<file path="src/rtl/ttt_pkg.sv">
`timescale 1ns/1ps
// Shared definitions for the tic-tac-toe board controller: cell and status
// codes, the controller state enum and the win-line table.
package ttt_pkg;

    // Cell contents as stored in the packed board
    localparam logic [1:0] EMPTY = 2'b00;
    localparam logic [1:0] X     = 2'b01;
    localparam logic [1:0] O     = 2'b10;

    // Game status codes; these drive the display mux select directly
    localparam logic [1:0] RUN   = 2'b00;
    localparam logic [1:0] XWIN  = 2'b01;
    localparam logic [1:0] OWIN  = 2'b10;
    localparam logic [1:0] DRAW  = 2'b11;

    typedef enum logic [1:0] {
        IDLE = 2'd0,
        SCAN = 2'd1,
        OVER = 2'd2
    } state_t;

    // Cell indices of each win line: rows, columns, diagonal, anti-diagonal
    localparam logic [3:0] LINE_CELLS [8][3] = '{
        '{4'd0, 4'd1, 4'd2},
        '{4'd3, 4'd4, 4'd5},
        '{4'd6, 4'd7, 4'd8},
        '{4'd0, 4'd3, 4'd6},
        '{4'd1, 4'd4, 4'd7},
        '{4'd2, 4'd5, 4'd8},
        '{4'd0, 4'd4, 4'd8},
        '{4'd2, 4'd4, 4'd6}
    };

    // Read one 2-bit cell out of the packed board; indices above 8 read as empty
    function automatic logic [1:0] get_cell(input logic [17:0] brd, input logic [3:0] idx);
        logic [1:0] c;
        c = EMPTY;
        for (int i = 0; i < 9; i++) begin
            if (idx == 4'(i)) begin
                c = brd[2*i +: 2];
            end
        end
        return c;
    endfunction

endpackage

</file>
<file path="src/rtl/ttt_line_check.sv">
`timescale 1ns/1ps
// Combinational check of one win line: returns the owning player's cell code
// when all three cells match and are occupied, otherwise EMPTY.
module ttt_line_check
    import ttt_pkg::*;
(
    input  logic [1:0] cell_a,
    input  logic [1:0] cell_b,
    input  logic [1:0] cell_c,
    output logic [1:0] winner
);

    // Three equal, non-empty cells mean the line is owned by that player
    always_comb begin
        winner = EMPTY;
        if ((cell_a != EMPTY) && (cell_a == cell_b) && (cell_b == cell_c)) begin
            winner = cell_a;
        end
    end

endmodule

</file>
<file path="src/rtl/ttt_board_ctrl.sv">
`timescale 1ns/1ps
// Tic-tac-toe game-state controller. Accepts moves over valid/ready, rejects
// illegal ones, holds the board and scans the eight win lines one per cycle
// after every legal move before publishing the game status.
// Optional feature: define TTT_MOVE_CNT_EN to expose the move counter on move_cnt.
module ttt_board_ctrl
    import ttt_pkg::*;
#(
    parameter logic FIRST_PLAYER = 1'b0
) (
    input  logic        clk,
    input  logic        rst,
    input  logic        new_game,
    input  logic        mv_valid,
    input  logic [3:0]  mv_cell,
    output logic        mv_ready,
    output logic        mv_ack,
    output logic        mv_err,
    output logic [17:0] board,
    output logic        turn,
    output logic [1:0]  status
`ifdef TTT_MOVE_CNT_EN
    ,
    output logic [3:0]  move_cnt
`endif
);

    state_t      state_q,  state_d;
    logic [17:0] board_q,  board_d;
    logic        turn_q,   turn_d;
    logic [1:0]  status_q, status_d;
    logic [3:0]  cnt_q,    cnt_d;
    logic [2:0]  line_q,   line_d;
    logic [1:0]  win_q,    win_d;
    logic        ack_q,    ack_d;
    logic        err_q,    err_d;

    logic [1:0]  line_a, line_b, line_c;
    logic [1:0]  line_win;
    logic [1:0]  found;
    logic [1:0]  target;
    logic [1:0]  mark;
    logic        legal;

    // Fetch the three cells of the line currently under scan
    always_comb begin
        line_a = get_cell(board_q, LINE_CELLS[line_q][0]);
        line_b = get_cell(board_q, LINE_CELLS[line_q][1]);
        line_c = get_cell(board_q, LINE_CELLS[line_q][2]);
    end

    ttt_line_check u_line_check (
        .cell_a (line_a),
        .cell_b (line_b),
        .cell_c (line_c),
        .winner (line_win)
    );

    // Move legality: in-range cell that is still empty (state checked in the FSM)
    always_comb begin
        target = get_cell(board_q, mv_cell);
        mark   = turn_q ? O : X;
        legal  = (mv_cell <= 4'd8) && (target == EMPTY);
    end

    // Next-state logic: move handling, sequential line scan and game clear
    always_comb begin
        state_d  = state_q;
        board_d  = board_q;
        turn_d   = turn_q;
        status_d = status_q;
        cnt_d    = cnt_q;
        line_d   = line_q;
        win_d    = win_q;
        ack_d    = 1'b0;
        err_d    = 1'b0;
        found    = (win_q != EMPTY) ? win_q : line_win;

        if (new_game) begin
            state_d  = IDLE;
            board_d  = '0;
            turn_d   = FIRST_PLAYER;
            status_d = RUN;
            cnt_d    = 4'd0;
            line_d   = 3'd0;
            win_d    = EMPTY;
        end else begin
            case (state_q)
                IDLE: begin
                    if (mv_valid) begin
                        if (legal) begin
                            for (int i = 0; i < 9; i++) begin
                                if (mv_cell == 4'(i)) begin
                                    board_d[2*i +: 2] = mark;
                                end
                            end
                            cnt_d   = cnt_q + 4'd1;
                            line_d  = 3'd0;
                            win_d   = EMPTY;
                            ack_d   = 1'b1;
                            state_d = SCAN;
                        end else begin
                            err_d = 1'b1;
                        end
                    end
                end
                SCAN: begin
                    win_d = found;
                    if (line_q == 3'd7) begin
                        if (found != EMPTY) begin
                            status_d = (found == X) ? XWIN : OWIN;
                            state_d  = OVER;
                        end else if (cnt_q == 4'd9) begin
                            status_d = DRAW;
                            state_d  = OVER;
                        end else begin
                            turn_d  = ~turn_q;
                            state_d = IDLE;
                        end
                    end else begin
                        line_d = line_q + 3'd1;
                    end
                end
                OVER: begin
                    if (mv_valid) begin
                        err_d = 1'b1;
                    end
                end
                default: begin
                    state_d = IDLE;
                end
            endcase
        end
    end

    // State registers with synchronous reset to an empty board
    always_ff @(posedge clk) begin
        if (rst) begin
            state_q  <= IDLE;
            board_q  <= '0;
            turn_q   <= FIRST_PLAYER;
            status_q <= RUN;
            cnt_q    <= 4'd0;
            line_q   <= 3'd0;
            win_q    <= EMPTY;
            ack_q    <= 1'b0;
            err_q    <= 1'b0;
        end else begin
            state_q  <= state_d;
            board_q  <= board_d;
            turn_q   <= turn_d;
            status_q <= status_d;
            cnt_q    <= cnt_d;
            line_q   <= line_d;
            win_q    <= win_d;
            ack_q    <= ack_d;
            err_q    <= err_d;
        end
    end

    assign mv_ready = ((state_q == IDLE) || (state_q == OVER)) && !new_game && !rst;
    assign mv_ack   = ack_q;
    assign mv_err   = err_q;
    assign board    = board_q;
    assign turn     = turn_q;
    assign status   = status_q;
`ifdef TTT_MOVE_CNT_EN
    assign move_cnt = cnt_q;
`endif

endmodule

</file>
<file path="config.mk">
export PLATFORM = asap7
export DESIGN_NAME = ttt_board_ctrl
export DESIGN_NICKNAME = d
export VERILOG_FILES = /design/src/rtl/ttt_pkg.sv /design/src/rtl/ttt_line_check.sv /design/src/rtl/ttt_board_ctrl.sv
export SDC_FILE = /design/constraint.sdc
export NUM_CORES = 1
export LEC_CHECK = 0
export ABC_CLOCK_PERIOD_IN_PS = 500
export BUFFER_PORTS_ARGS = -buffer_cell BUFx2_ASAP7_75t_R
export CAP_MARGIN = 10
export CORE_ASPECT_RATIO = 0.6
export CORE_MARGIN = 1
export CORE_UTILIZATION = 57
export CORNER = TC
export DETAILED_ROUTE_END_ITERATION = 10
export GPL_TIMING_DRIVEN = 0
export PLACE_DENSITY = 0.86
export SLEW_MARGIN = 0
export SYNTH_ARGS = -nofsm -noshare
export SYNTH_HDL_FRONTEND = slang
export SYNTH_HIERARCHICAL = 1
export SYNTH_MINIMUM_KEEP_SIZE = 0
export SYNTH_SLANG_ARGS = --single-unit
</file>
<file path="constraint.sdc">
# times in ps, capacitances in fF
create_clock -name clk -period 500 [get_ports clk]
set_input_delay 50 -clock clk [delete_from_list [all_inputs] [get_ports clk]]
set_output_delay 50 -clock clk [all_outputs]
set_load 1 [all_outputs]
</file>
==> results of run 1 <==
worst paths after layout:
kind	endpoint	slack, ps	cells past startpoint
max	turn	61	13
min	mv_err	31	2
max reg2reg	turn	61	13
min reg2reg	board[8]	53	1
Yosys cell counts (5+ instances only):
master,n
AND2x2,18
AND3x1,10
AO21x1,11
AOI211x1,5
AOI21x1,13
BUFx2,14
DFFHQNx1,34
INVx1,38
NAND2x1,18
NOR2x1,11
OA211x2,8
OA21x2,15
OA31x2,9
OAI22x1,9
OR2x2,6
OR3x1,8
OR4x1,7
OR5x1,8
metrics by stage:
| stage | setup WS, ps | hold slack [ps] | instance area [um2] | total power [uW] | util |
|---|---|---|---|---|---|
| after CTS | 63.03 | 31.33 | 37.67 | 140.1 | 0.6724 |
| final | 61.47 | 30.51 | 37.67 | 140.7 | 0.6724 |
| after detailed placement | 67.76 | 53.68 | 37.19 | 104.2 | 0.6638 |
| after global routing | 46.57 | 27.07 | 37.67 | 143.9 | 0.6724 |
| after floorplan | 103.3 | 51.96 | 33.85 | 100.4 | - |
| after global placement | 73.76 | 53.13 | 37.19 | 104.0 | 0.6638 |
logic make-up (layout without fill, tap and decap cells):
group,after synthesis,in the layout,synth area share
flops,34,34,0.2929
compound gates,84,84,0.3282
buf+inv,57,92,0.1025
simple gates,95,95,0.2670
xor+xnor,2,2,0.009475
worst register-to-register path: stages (launching register included):
cell and delay (ps):
DFFHQNx1 72, INVx1 36, NAND2x1 42, AND2x2 33, AO21x1 16, OA21x2 23, AOI21x1 13, AND3x1 24
OA21x2 25, AOI21x1 19, AND4x1 41, AND4x1 37, XNOR2x2 37, AND2x2 19
final cells by class:
| type | instances | area, um2 |
|---|---|---|
| multi-input cells | 181 | 20.47 |
| flip-flops and latches | 34 | 9.914 |
| plain buffers | 19 | 1.808 |
| repair buffers | 29 | 2.114 |
| fillers | 318 | 18.36 |
| clock buffers | 6 | 0.4811 |
| inverters | 38 | 1.662 |
| well taps | 42 | 1.225 |
registers in the layout, summed over array words and instances, names as in the netlist:
name     count
board       18
mv_ack       1
turn         1
cnt_q        4
state_q      2
status       2
mv_err       1
win_q        2
line_q       3
power by group through the flow:
stage          combinational, uW  clock (uW)  sequential (uW)
6_report                    19.8        39.8             81.1
3_5_place_dp                19.5           0             84.7
5_1_grt                     20.5        42.3             81.1
3_3_place_gp                19.3           0             84.7
2_1_floorplan               15.8           0             84.6
4_1_cts                     19.5        39.4             81.1
layer usage:
| layer | wire length (um) | GRT usage |
|---|---|---|
| M2 | 304 | 0.2548 |
| M3 | 320 | 0.1812 |
| M4 | 105 | 0.04005 |
| M5 | 26 | 0.02446 |
| M6 | 0 | 0 |
| M7 | 0 | 0 |
==> impl_metrics.py, run 1 <==
metrics = {
    "setup_path": {
        "worstPathArrival_ps": 489,
        "path_class": "flop to flop",
        "worstSetupStartpointType": "flop",
        "cpPeakStageDelay_ps": 72,
        "worstReg2RegStart": "line_q[2]",
        "cp-startpoint": "line_q[2]",
        "crit_family": "simple AND/OR/NAND/NOR gates",
        "cp_num_buf_inv": 1,
        "slowest_stage": "DFFHQNx1",
        "worstPathRequired_ps": 550,
        "critPathMaxFanout": 7,
        "crit_path_end_kind": "flop",
        "path_cells": "INVx1, NAND2x1, AND2x2, AO21x1, OA21x2, AOI21x1, AND3x1, OA21x2, AOI21x1, AND4x1, AND4x1, XNOR2x2, AND2x2",
    },
    "place": {
        "placed_cells": 343,
        "io_buffer_count": 29,
        "place_congestion": 0.6068,
        "dpl.hpwl_um": 593.9,
    },
    "power": {
        "p_sw_uw": 38.88,
        "internal-power_uw": 101.8,
        "p_clk_frac": 0.283,
        "p_comb_frac": 0.141,
        "vdd_ir_drop_max_v": 0.001676,
        "power_density_nw_per_um2": 3736,
        "p_seq_frac": 0.577,
        "power.leakage_uw": 0.03547,
        "switching_share": 0.2762,
    },
    "drt": {
        "drtIter0Drc": 55,
        "vias_per_cell": 7.779,
        "antenna_left": 0,
        "dr.pass1.iters": 4,
        "wl_per_cell_um": 2.169,
        "drc": 0,
        "drt-total-wl_um": 757,
        "num_vias": 2715,
    },
    "cts": {
        "cts_tree": "built",
        "clock_latency_ps": 52,
        "post-cts-setup-buffers": 0,
        "cts_buffer_depth": 2,
        "cts_sinks": 34,
        "numCtsBuffers": 5,
        "cts.clk_slew.worst_paths_ps": 32,
        "cts-root-buf": "BUFx2",
        "cts-hold-fix-buffers": 0,
        "htreeDepth": 2,
        "post_cts_resized": 0,
    },
    "finish": {
        "final_layout_size_suffix_gt1_frac": 0.3713,
        "area_delta_synth_final_pct": 11.28,
        "finalNetCount": 316,
        "layout_commonest_cell": "BUFx2",
        "antenna_cells": 0,
        "layout.cells.non_filler": 349,
        "layout_common_cells": "48 x BUFx2, 38 x INVx1, 34 x DFFHQNx1",
    },
    "die": {
        "dieHeight_um": 7.969,
        "start_util": 0.6042,
        "dieArea_um2": 95.22,
        "fp.coreArea_um2": 56.03,
        "io_pins": 32,
        "num_rows": 21,
        "die_width_um": 11.95,
    },
    "synthesis": {
        "async_reset_ff_frac": 0,
        "yosys_register_bits": 34,
        "avgSynthCellArea_um2": 0.1245,
        "synthDistinctLibCells": 33,
        "synth_area_um2": 33.86,
        "syn-num-nets": 280,
        "yosys_warnings": 33,
        "synth_largest_area_cell": "DFFHQNx1",
        "yosys_most_used_dff": "DFFHQNx1",
        "yosysTopAreaCellShare": 0.2929,
        "ys_seq_area_frac": 0.2929,
        "synth_cells": 272,
        "synth_area_leaders": "DFFHQNx1 29%, OA31x2 5.8%, INVx1 4.9%",
    },
    "sta": {
        "drv_slew": 0,
        "max_freq_mhz": 2280,
        "finalHoldViolations": 0,
        "fin_tns_setup_ps": 0,
        "slew_headroom": 0.7822,
        "min_period_ps": 438.5,
        "fin_crit_sh": 0.8771,
        "fin_skew_ps": 4.865,
        "finalSetupViolations": 0,
        "worstMarginPinSlew_ps": 69.70,
        "rsz0062_at_grt": "false",
    },
    "global_route": {
        "grt_pass1_wl_mm": 1.181,
        "grt_usage": 0.1020,
        "grt_overflow_total": 0,
        "grt_max_degree": 11,
        "grt_pass1_vias": 2421,
    },
    "outcome": {
        "status": "finished, final reports clean",
    },
    "worst_hold_path": {
        "hp-class": "input pin to flop",
        "min_from": "mv_valid",
    },
    "run": {
        "maxCapViolations": 0,
    },
}
(Power assumes the default switching activity.)
==> inputs of run 2 (changes only) <==
--- a/config.mk
+++ b/config.mk
@@ -8,13 +8,15 @@
 export ABC_CLOCK_PERIOD_IN_PS = 500
 export BUFFER_PORTS_ARGS = -buffer_cell BUFx2_ASAP7_75t_R
 export CAP_MARGIN = 10
+export CELL_PAD_IN_SITES_DETAIL_PLACEMENT = 0
+export CELL_PAD_IN_SITES_GLOBAL_PLACEMENT = 1
 export CORE_ASPECT_RATIO = 0.6
 export CORE_MARGIN = 1
-export CORE_UTILIZATION = 57
+export CORE_UTILIZATION = 46
 export CORNER = TC
 export DETAILED_ROUTE_END_ITERATION = 10
 export GPL_TIMING_DRIVEN = 0
-export PLACE_DENSITY = 0.86
+export PLACE_DENSITY = 0.87
 export SLEW_MARGIN = 0
 export SYNTH_ARGS = -nofsm -noshare
 export SYNTH_HDL_FRONTEND = slang
==> run 2 against run 1 <==
Power is 14% higher; global-route usage is 1.7 points lower; cell area is 1.6% higher; via count is 2.1% lower; clock power is 49% higher; final cell count is 2.3% higher; first-iteration DRC count is 33% higher; clock-buffer cell count is 2 higher; critical path depth stayed put; combinational power hardly changed; sequential share of layout area is 0.41 points lower; clock skew is 1.1 ps lower.
==> impl_metrics.py, run 2 (synthesized netlist as in run 1, its figures left out) <==
metrics = {
    "power": {
        "p_sw_uw": 40.35,
        "power_density_nw_per_um2": 4194,
        "p_clk_frac": 0.370,
        "internal-power_uw": 120.1,
        "p_total_uw": 160.5,
        "p_seq_frac": 0.507,
        "p_comb_frac": 0.123,
        "vdd_ir_drop_max_v": 0.001320,
        "power.leakage_uw": 0.03610,
        "switching_share": 0.2514,
    },
    "finish": {
        "area_delta_synth_final_pct": 13.05,
        "fin_area_um2": 38.27,
        "multiInputGateArea_um2": 20.47,
        "layout_common_cells": "44 x BUFx2, 38 x INVx1, 34 x DFFHQNx1",
        "finalNetCount": 316,
        "antenna_cells": 0,
        "fill_cells": 390,
        "largest_reg_flops": 18,
        "layout_commonest_cell": "BUFx2",
        "seq_area_um2": 9.914,
        "final_layout_size_suffix_gt1_frac": 0.3754,
    },
    "die": {
        "dieArea_um2": 113.0,
        "io_pins": 32,
        "dieHeight_um": 8.645,
        "die_width_um": 13.08,
        "fp.coreArea_um2": 71.38,
        "num_rows": 24,
        "start_util": 0.4743,
    },
    "setup_path": {
        "worstSetupStartpointType": "flop",
        "ff2ff_setup_slack_ps": 70,
        "rr_endpoint": "turn",
        "ff2ff_path_depth": 13,
        "worstPathArrival_ps": 482,
        "crit_path_end_kind": "flop",
        "worstPathRequired_ps": 551,
        "worstReg2RegStart": "line_q[0]",
        "critPathMaxFanout": 9,
        "path_class": "flop to flop",
    },
    "global_route": {
        "grt_pass1_wl_mm": 1.205,
        "grt_pass1_vias": 2395,
        "grt_overflow_total": 0,
        "grt_max_degree": 11,
        "grt_usage": 0.08510,
    },
    "sta": {
        "finalSetupViolations": 0,
        "fin_skew_ps": 3.797,
        "min_period_ps": 430.4,
        "finalHoldViolations": 0,
        "slew_headroom": 0.7839,
        "fin_crit_sh": 0.8609,
        "timing.hold.ws_ps": 30.35,
        "worstMarginPinSlew_ps": 69.14,
        "rsz0062_at_grt": "false",
        "max_freq_mhz": 2323,
        "fin_tns_setup_ps": 0,
        "drv_slew": 0,
    },
    "place": {
        "dpl.hpwl_um": 593.8,
        "place_area_um2": 37.37,
        "place_congestion": 0.5495,
        "io_buffer_count": 29,
    },
    "cts": {
        "post_cts_resized": 0,
        "cts_buffer_depth": 2,
        "cts-root-buf": "BUFx4",
        "numCtsBuffers": 5,
        "clock_latency_ps": 55,
        "htreeDepth": 2,
        "cts.clk_slew.worst_paths_ps": 23,
        "post-cts-setup-buffers": 0,
        "cts_sinks": 34,
        "cts_tree": "built",
        "cts-hold-fix-buffers": 0,
    },
    "worst_hold_path": {
        "worstHoldPathCells": 2,
        "hold_path_end": "mv_err",
        "min_from": "mv_valid",
        "hp-class": "input pin to flop",
    },
    "drt": {
        "dr.pass1.iters": 4,
        "drc": 0,
        "vias_per_cell": 7.445,
        "wl_m4_um": 114,
        "num_vias": 2658,
        "antenna_left": 0,
        "drtIter0Drc": 73,
        "drt-total-wl_um": 758,
        "m3_length_um": 304,
        "wl_m2_um": 325,
        "wl_per_cell_um": 2.123,
    },
    "outcome": {
        "status": "finished, final reports clean",
    },
    "run": {
        "maxCapViolations": 0,
    },
}
==> run 2: critical path, stage by stage (launching register included) <==
cell and delay, ps:
DFFHQNx1 50, BUFx2 33, INVx1 38, AND2x2 32, XNOR2x2 38, AOI22x1 16
OAI21x1 19, AND3x1 22, OA21x2 25, AOI21x1 19, AND4x1 40, AND4x1 36
XNOR2x2 36, AND2x2 19
==> run 2: worst max path at each step <==
stage	end	startpoint	cells past startpoint	slack [ps]
finish	turn	line_q[0]	13	70
global route	turn	line_q[2]	13	54
CTS	turn	line_q[2]	13	68
detailed placement	turn	line_q[2]	13	72
global placement	turn	line_q[2]	13	73
floorplan	turn	line_q[0]	13	103
==> run 2: area by class of cell <==
| type | count | share of cell area |
|---|---|---|
| multi-input cells | 181 | 0.5349 |
| clock buffers | 8 | 0.02362 |
| repair buffers | 29 | 0.05524 |
| well taps | 48 | 0.03657 |
| inverters | 38 | 0.04343 |
| flip-flops and latches | 34 | 0.2590 |
| plain buffers | 19 | 0.04724 |
==> run 2: layer usage <==
layer	vias up	global-route usage	share of wire
M1	1032	-	-
M2	1387	0.2333	0.43
M3	218	0.1364	0.40
M4	21	0.03387	0.15
M5	0	0.01544	0.017
M6	0	0	0
M7	-	0	0
==> run 2: through the flow <==
stage | std cells | worst slack [ps] | util
2_1_floorplan | 272 | 103.3 | -
3_3_place_gp | 349 | 73.15 | 0.5235
3_5_place_dp | 349 | 71.96 | 0.5235
4_1_cts | 357 | 67.99 | 0.5362
5_1_grt | 357 | 54.06 | 0.5362
6_report | 357 | 69.56 | 0.5362
==> run 2: power groups by stage <==
stage               Combinational (uW)  Sequential (uW)  Clock (uW)
floorplan                         15.8             84.6           0
global placement                  19.5             84.7           0
detailed placement                19.7             84.7           0
CTS                               19.7             81.4        59.4
global route                      20.6             81.3        61.6
finish                            19.8             81.3        59.4
==> inputs of run 3 (changes only) <==
--- a/config.mk
+++ b/config.mk
@@ -7,7 +7,7 @@
 export LEC_CHECK = 0
 export ABC_CLOCK_PERIOD_IN_PS = 500
 export BUFFER_PORTS_ARGS = -buffer_cell BUFx2_ASAP7_75t_R
-export CAP_MARGIN = 10
+export CAP_MARGIN = 20
 export CELL_PAD_IN_SITES_DETAIL_PLACEMENT = 0
 export CELL_PAD_IN_SITES_GLOBAL_PLACEMENT = 1
 export CORE_ASPECT_RATIO = 0.6
@@ -16,7 +16,7 @@
 export CORNER = TC
 export DETAILED_ROUTE_END_ITERATION = 10
 export GPL_TIMING_DRIVEN = 0
-export PLACE_DENSITY = 0.87
+export PLACE_DENSITY = 0.85
 export SLEW_MARGIN = 0
 export SYNTH_ARGS = -nofsm -noshare
 export SYNTH_HDL_FRONTEND = slang
==> run 3 against run 2 <==
Via count barely moved; first-iteration DRC count shrank 2.7%; final cell count stayed put; power increased by 19%; register-to-register slack got worse by 5 ps; non-clock buffer count did not move; sequential share of layout area down 0.37 points; worst setup slack lost 5.1 ps; critical path type unchanged; critical endpoint unchanged; largest power group is now the clock network; highest routed layer unchanged.
==> impl_metrics.py, run 3 (synthesized netlist as in run 1, its figures left out) <==
metrics = {
    "cts": {
        "post-cts-setup-buffers": 0,
        "cts-root-buf": "BUFx4",
        "cts_sinks": 34,
        "numCtsBuffers": 5,
        "cts_buffer_depth": 2,
        "clock_latency_ps": 57,
        "cts_tree": "built",
        "cts.clk_slew.worst_paths_ps": 25,
        "post_cts_resized": 0,
        "cts-hold-fix-buffers": 0,
        "htreeDepth": 2,
    },
    "setup_path": {
        "path_cells": "BUFx2, INVx1, AND2x2, XNOR2x2, AOI22x1, OAI21x1, AND3x1, OA21x2, AOI21x1, AND4x1, AND4x1, XNOR2x2, AND2x2",
        "cp_num_buf_inv": 2,
        "path_class": "flop to flop",
        "worstSetupStartpointType": "flop",
        "ff2ff_path_depth": 13,
        "cp-startpoint": "line_q[0]",
        "crit_path_end_kind": "flop",
        "rr_endpoint": "turn",
        "path_depth": 13,
        "ff2ff_setup_slack_ps": 64,
        "endpoint": "turn",
        "cpPeakStageDelay_ps": 51,
        "crit_family": "simple AND/OR/NAND/NOR gates",
        "worstPathRequired_ps": 553,
        "worstReg2RegStart": "line_q[0]",
        "critPathMaxFanout": 9,
        "slowest_stage": "DFFHQNx1",
        "worstPathArrival_ps": 489,
    },
    "sta": {
        "drv_slew": 0,
        "fin_ws_ps": 64.42,
        "min_period_ps": 435.6,
        "fin_skew_ps": 3.738,
        "slew_headroom": 0.7806,
        "finalHoldViolations": 0,
        "rsz0062_at_grt": "false",
        "max_freq_mhz": 2296,
        "finalSetupViolations": 0,
        "fin_tns_setup_ps": 0,
        "worstMarginPinSlew_ps": 70.20,
        "fin_crit_sh": 0.8712,
    },
    "drt": {
        "antenna_left": 0,
        "drt-total-wl_um": 759,
        "vias_per_cell": 7.440,
        "drc": 0,
        "wl_per_cell_um": 2.126,
        "dr.pass1.iters": 4,
        "drtIter0Drc": 71,
        "num_vias": 2656,
    },
    "place": {
        "place_congestion": 0.5729,
        "dpl.hpwl_um": 585.4,
        "place_area_um2": 37.37,
        "io_buffer_count": 29,
        "place_ws_ps": 72.12,
    },
    "global_route": {
        "grt_max_degree": 13,
        "grt_pass1_wl_mm": 1.178,
        "grt_usage": 0.08391,
        "grt_overflow_total": 0,
        "grt_pass1_vias": 2365,
    },
    "die": {
        "io_pins": 32,
        "start_util": 0.4743,
        "fp.coreArea_um2": 71.38,
        "dieHeight_um": 8.645,
        "dieArea_um2": 113.0,
        "die_width_um": 13.08,
        "num_rows": 24,
    },
    "power": {
        "power_density_nw_per_um2": 4918,
        "power.leakage_uw": 0.03709,
        "p_total_uw": 190.9,
        "vdd_ir_drop_max_v": 0.001665,
    },
    "run": {
        "maxCapViolations": 0,
    },
    "finish": {
        "layout_common_cells": "43 x BUFx2, 38 x INVx1, 34 x DFFHQNx1",
        "largest_reg_flops": 18,
        "fin_area_um2": 38.83,
        "final_layout_size_suffix_gt1_frac": 0.3754,
        "antenna_cells": 0,
        "layout_commonest_cell": "BUFx2",
        "finalNetCount": 316,
        "area_delta_synth_final_pct": 14.68,
    },
    "worst_hold_path": {
        "hp-class": "input pin to flop",
    },
    "outcome": {
        "status": "finished, final reports clean",
    },
}
==> run 3: cell types whose count changed in the layout (fill, tap and decap cells not counted) <==
cell / previous run / this run
INVx3: 0 / 1
BUFx2: 44 / 43
BUFx24: 0 / 2
BUFx4f: 1 / 0
BUFx10: 1 / 0
==> run 3: metrics by stage <==
| stage | hold slack (ps) | cells | util |
|---|---|---|---|
| floorplan | 51.96 | 272 | - |
| global placement | 53.38 | 349 | 0.5235 |
| detailed placement | 53.79 | 349 | 0.5235 |
| CTS | 27.95 | 357 | 0.5439 |
| global route | 26.34 | 357 | 0.5439 |
| finish | 28.04 | 357 | 0.5439 |
==> run 3: worst min-delay path by stage <==
stage	startpoint	to	slack (ps)	cells past startpoint
CTS	mv_valid	mv_err	28	2
finish	mv_valid	mv_err	28	2
floorplan	board[1]	board[1]	52	1
global route	mv_valid	mv_err	26	2
global placement	board[8]	board[8]	53	1
detailed placement	board[8]	board[8]	54	1
==> run 3: area by class of cell <==
class / instances / area, um2
Fill cell: 383 / 32.56
Multi-Input combinational cell: 181 / 20.47
Clock inverter: 1 / 0.07290
Inverter: 38 / 1.662
Clock buffer: 7 / 1.385
Timing Repair Buffer: 29 / 2.114
Sequential cell: 34 / 9.914
Buffer: 19 / 1.808
Tap cell: 48 / 1.400
==> run 3: power by group <==
group / switching, uW / leakage (uW) / total [uW] / internal, uW
Clock: 31.3 / 0.00211 / 89.9 / 58.6
Combinational: 12.4 / 0.0275 / 19.8 / 7.35
Sequential: 0.559 / 0.00745 / 81.3 / 80.7
==> run 3: worst register-to-register path, stage by stage, from the launching register on <==
cell and delay, ps:
DFFHQNx1 51, BUFx2 34, INVx1 40, AND2x2 33, XNOR2x2 39, AOI22x1 16
OAI21x1 19, AND3x1 22, OA21x2 25, AOI21x1 19, AND4x1 41, AND4x1 38
XNOR2x2 37, AND2x2 19
==> run 3: metal layers <==
metal  routed length [um]  track usage  up-vias
M1                      -            -     1032
M2                    355       0.2260     1425
M3                    317       0.1411      173
M4                     71      0.02667       26
M5                     15      0.01728        0
M6                      0            0        0
M7                      0            0        -
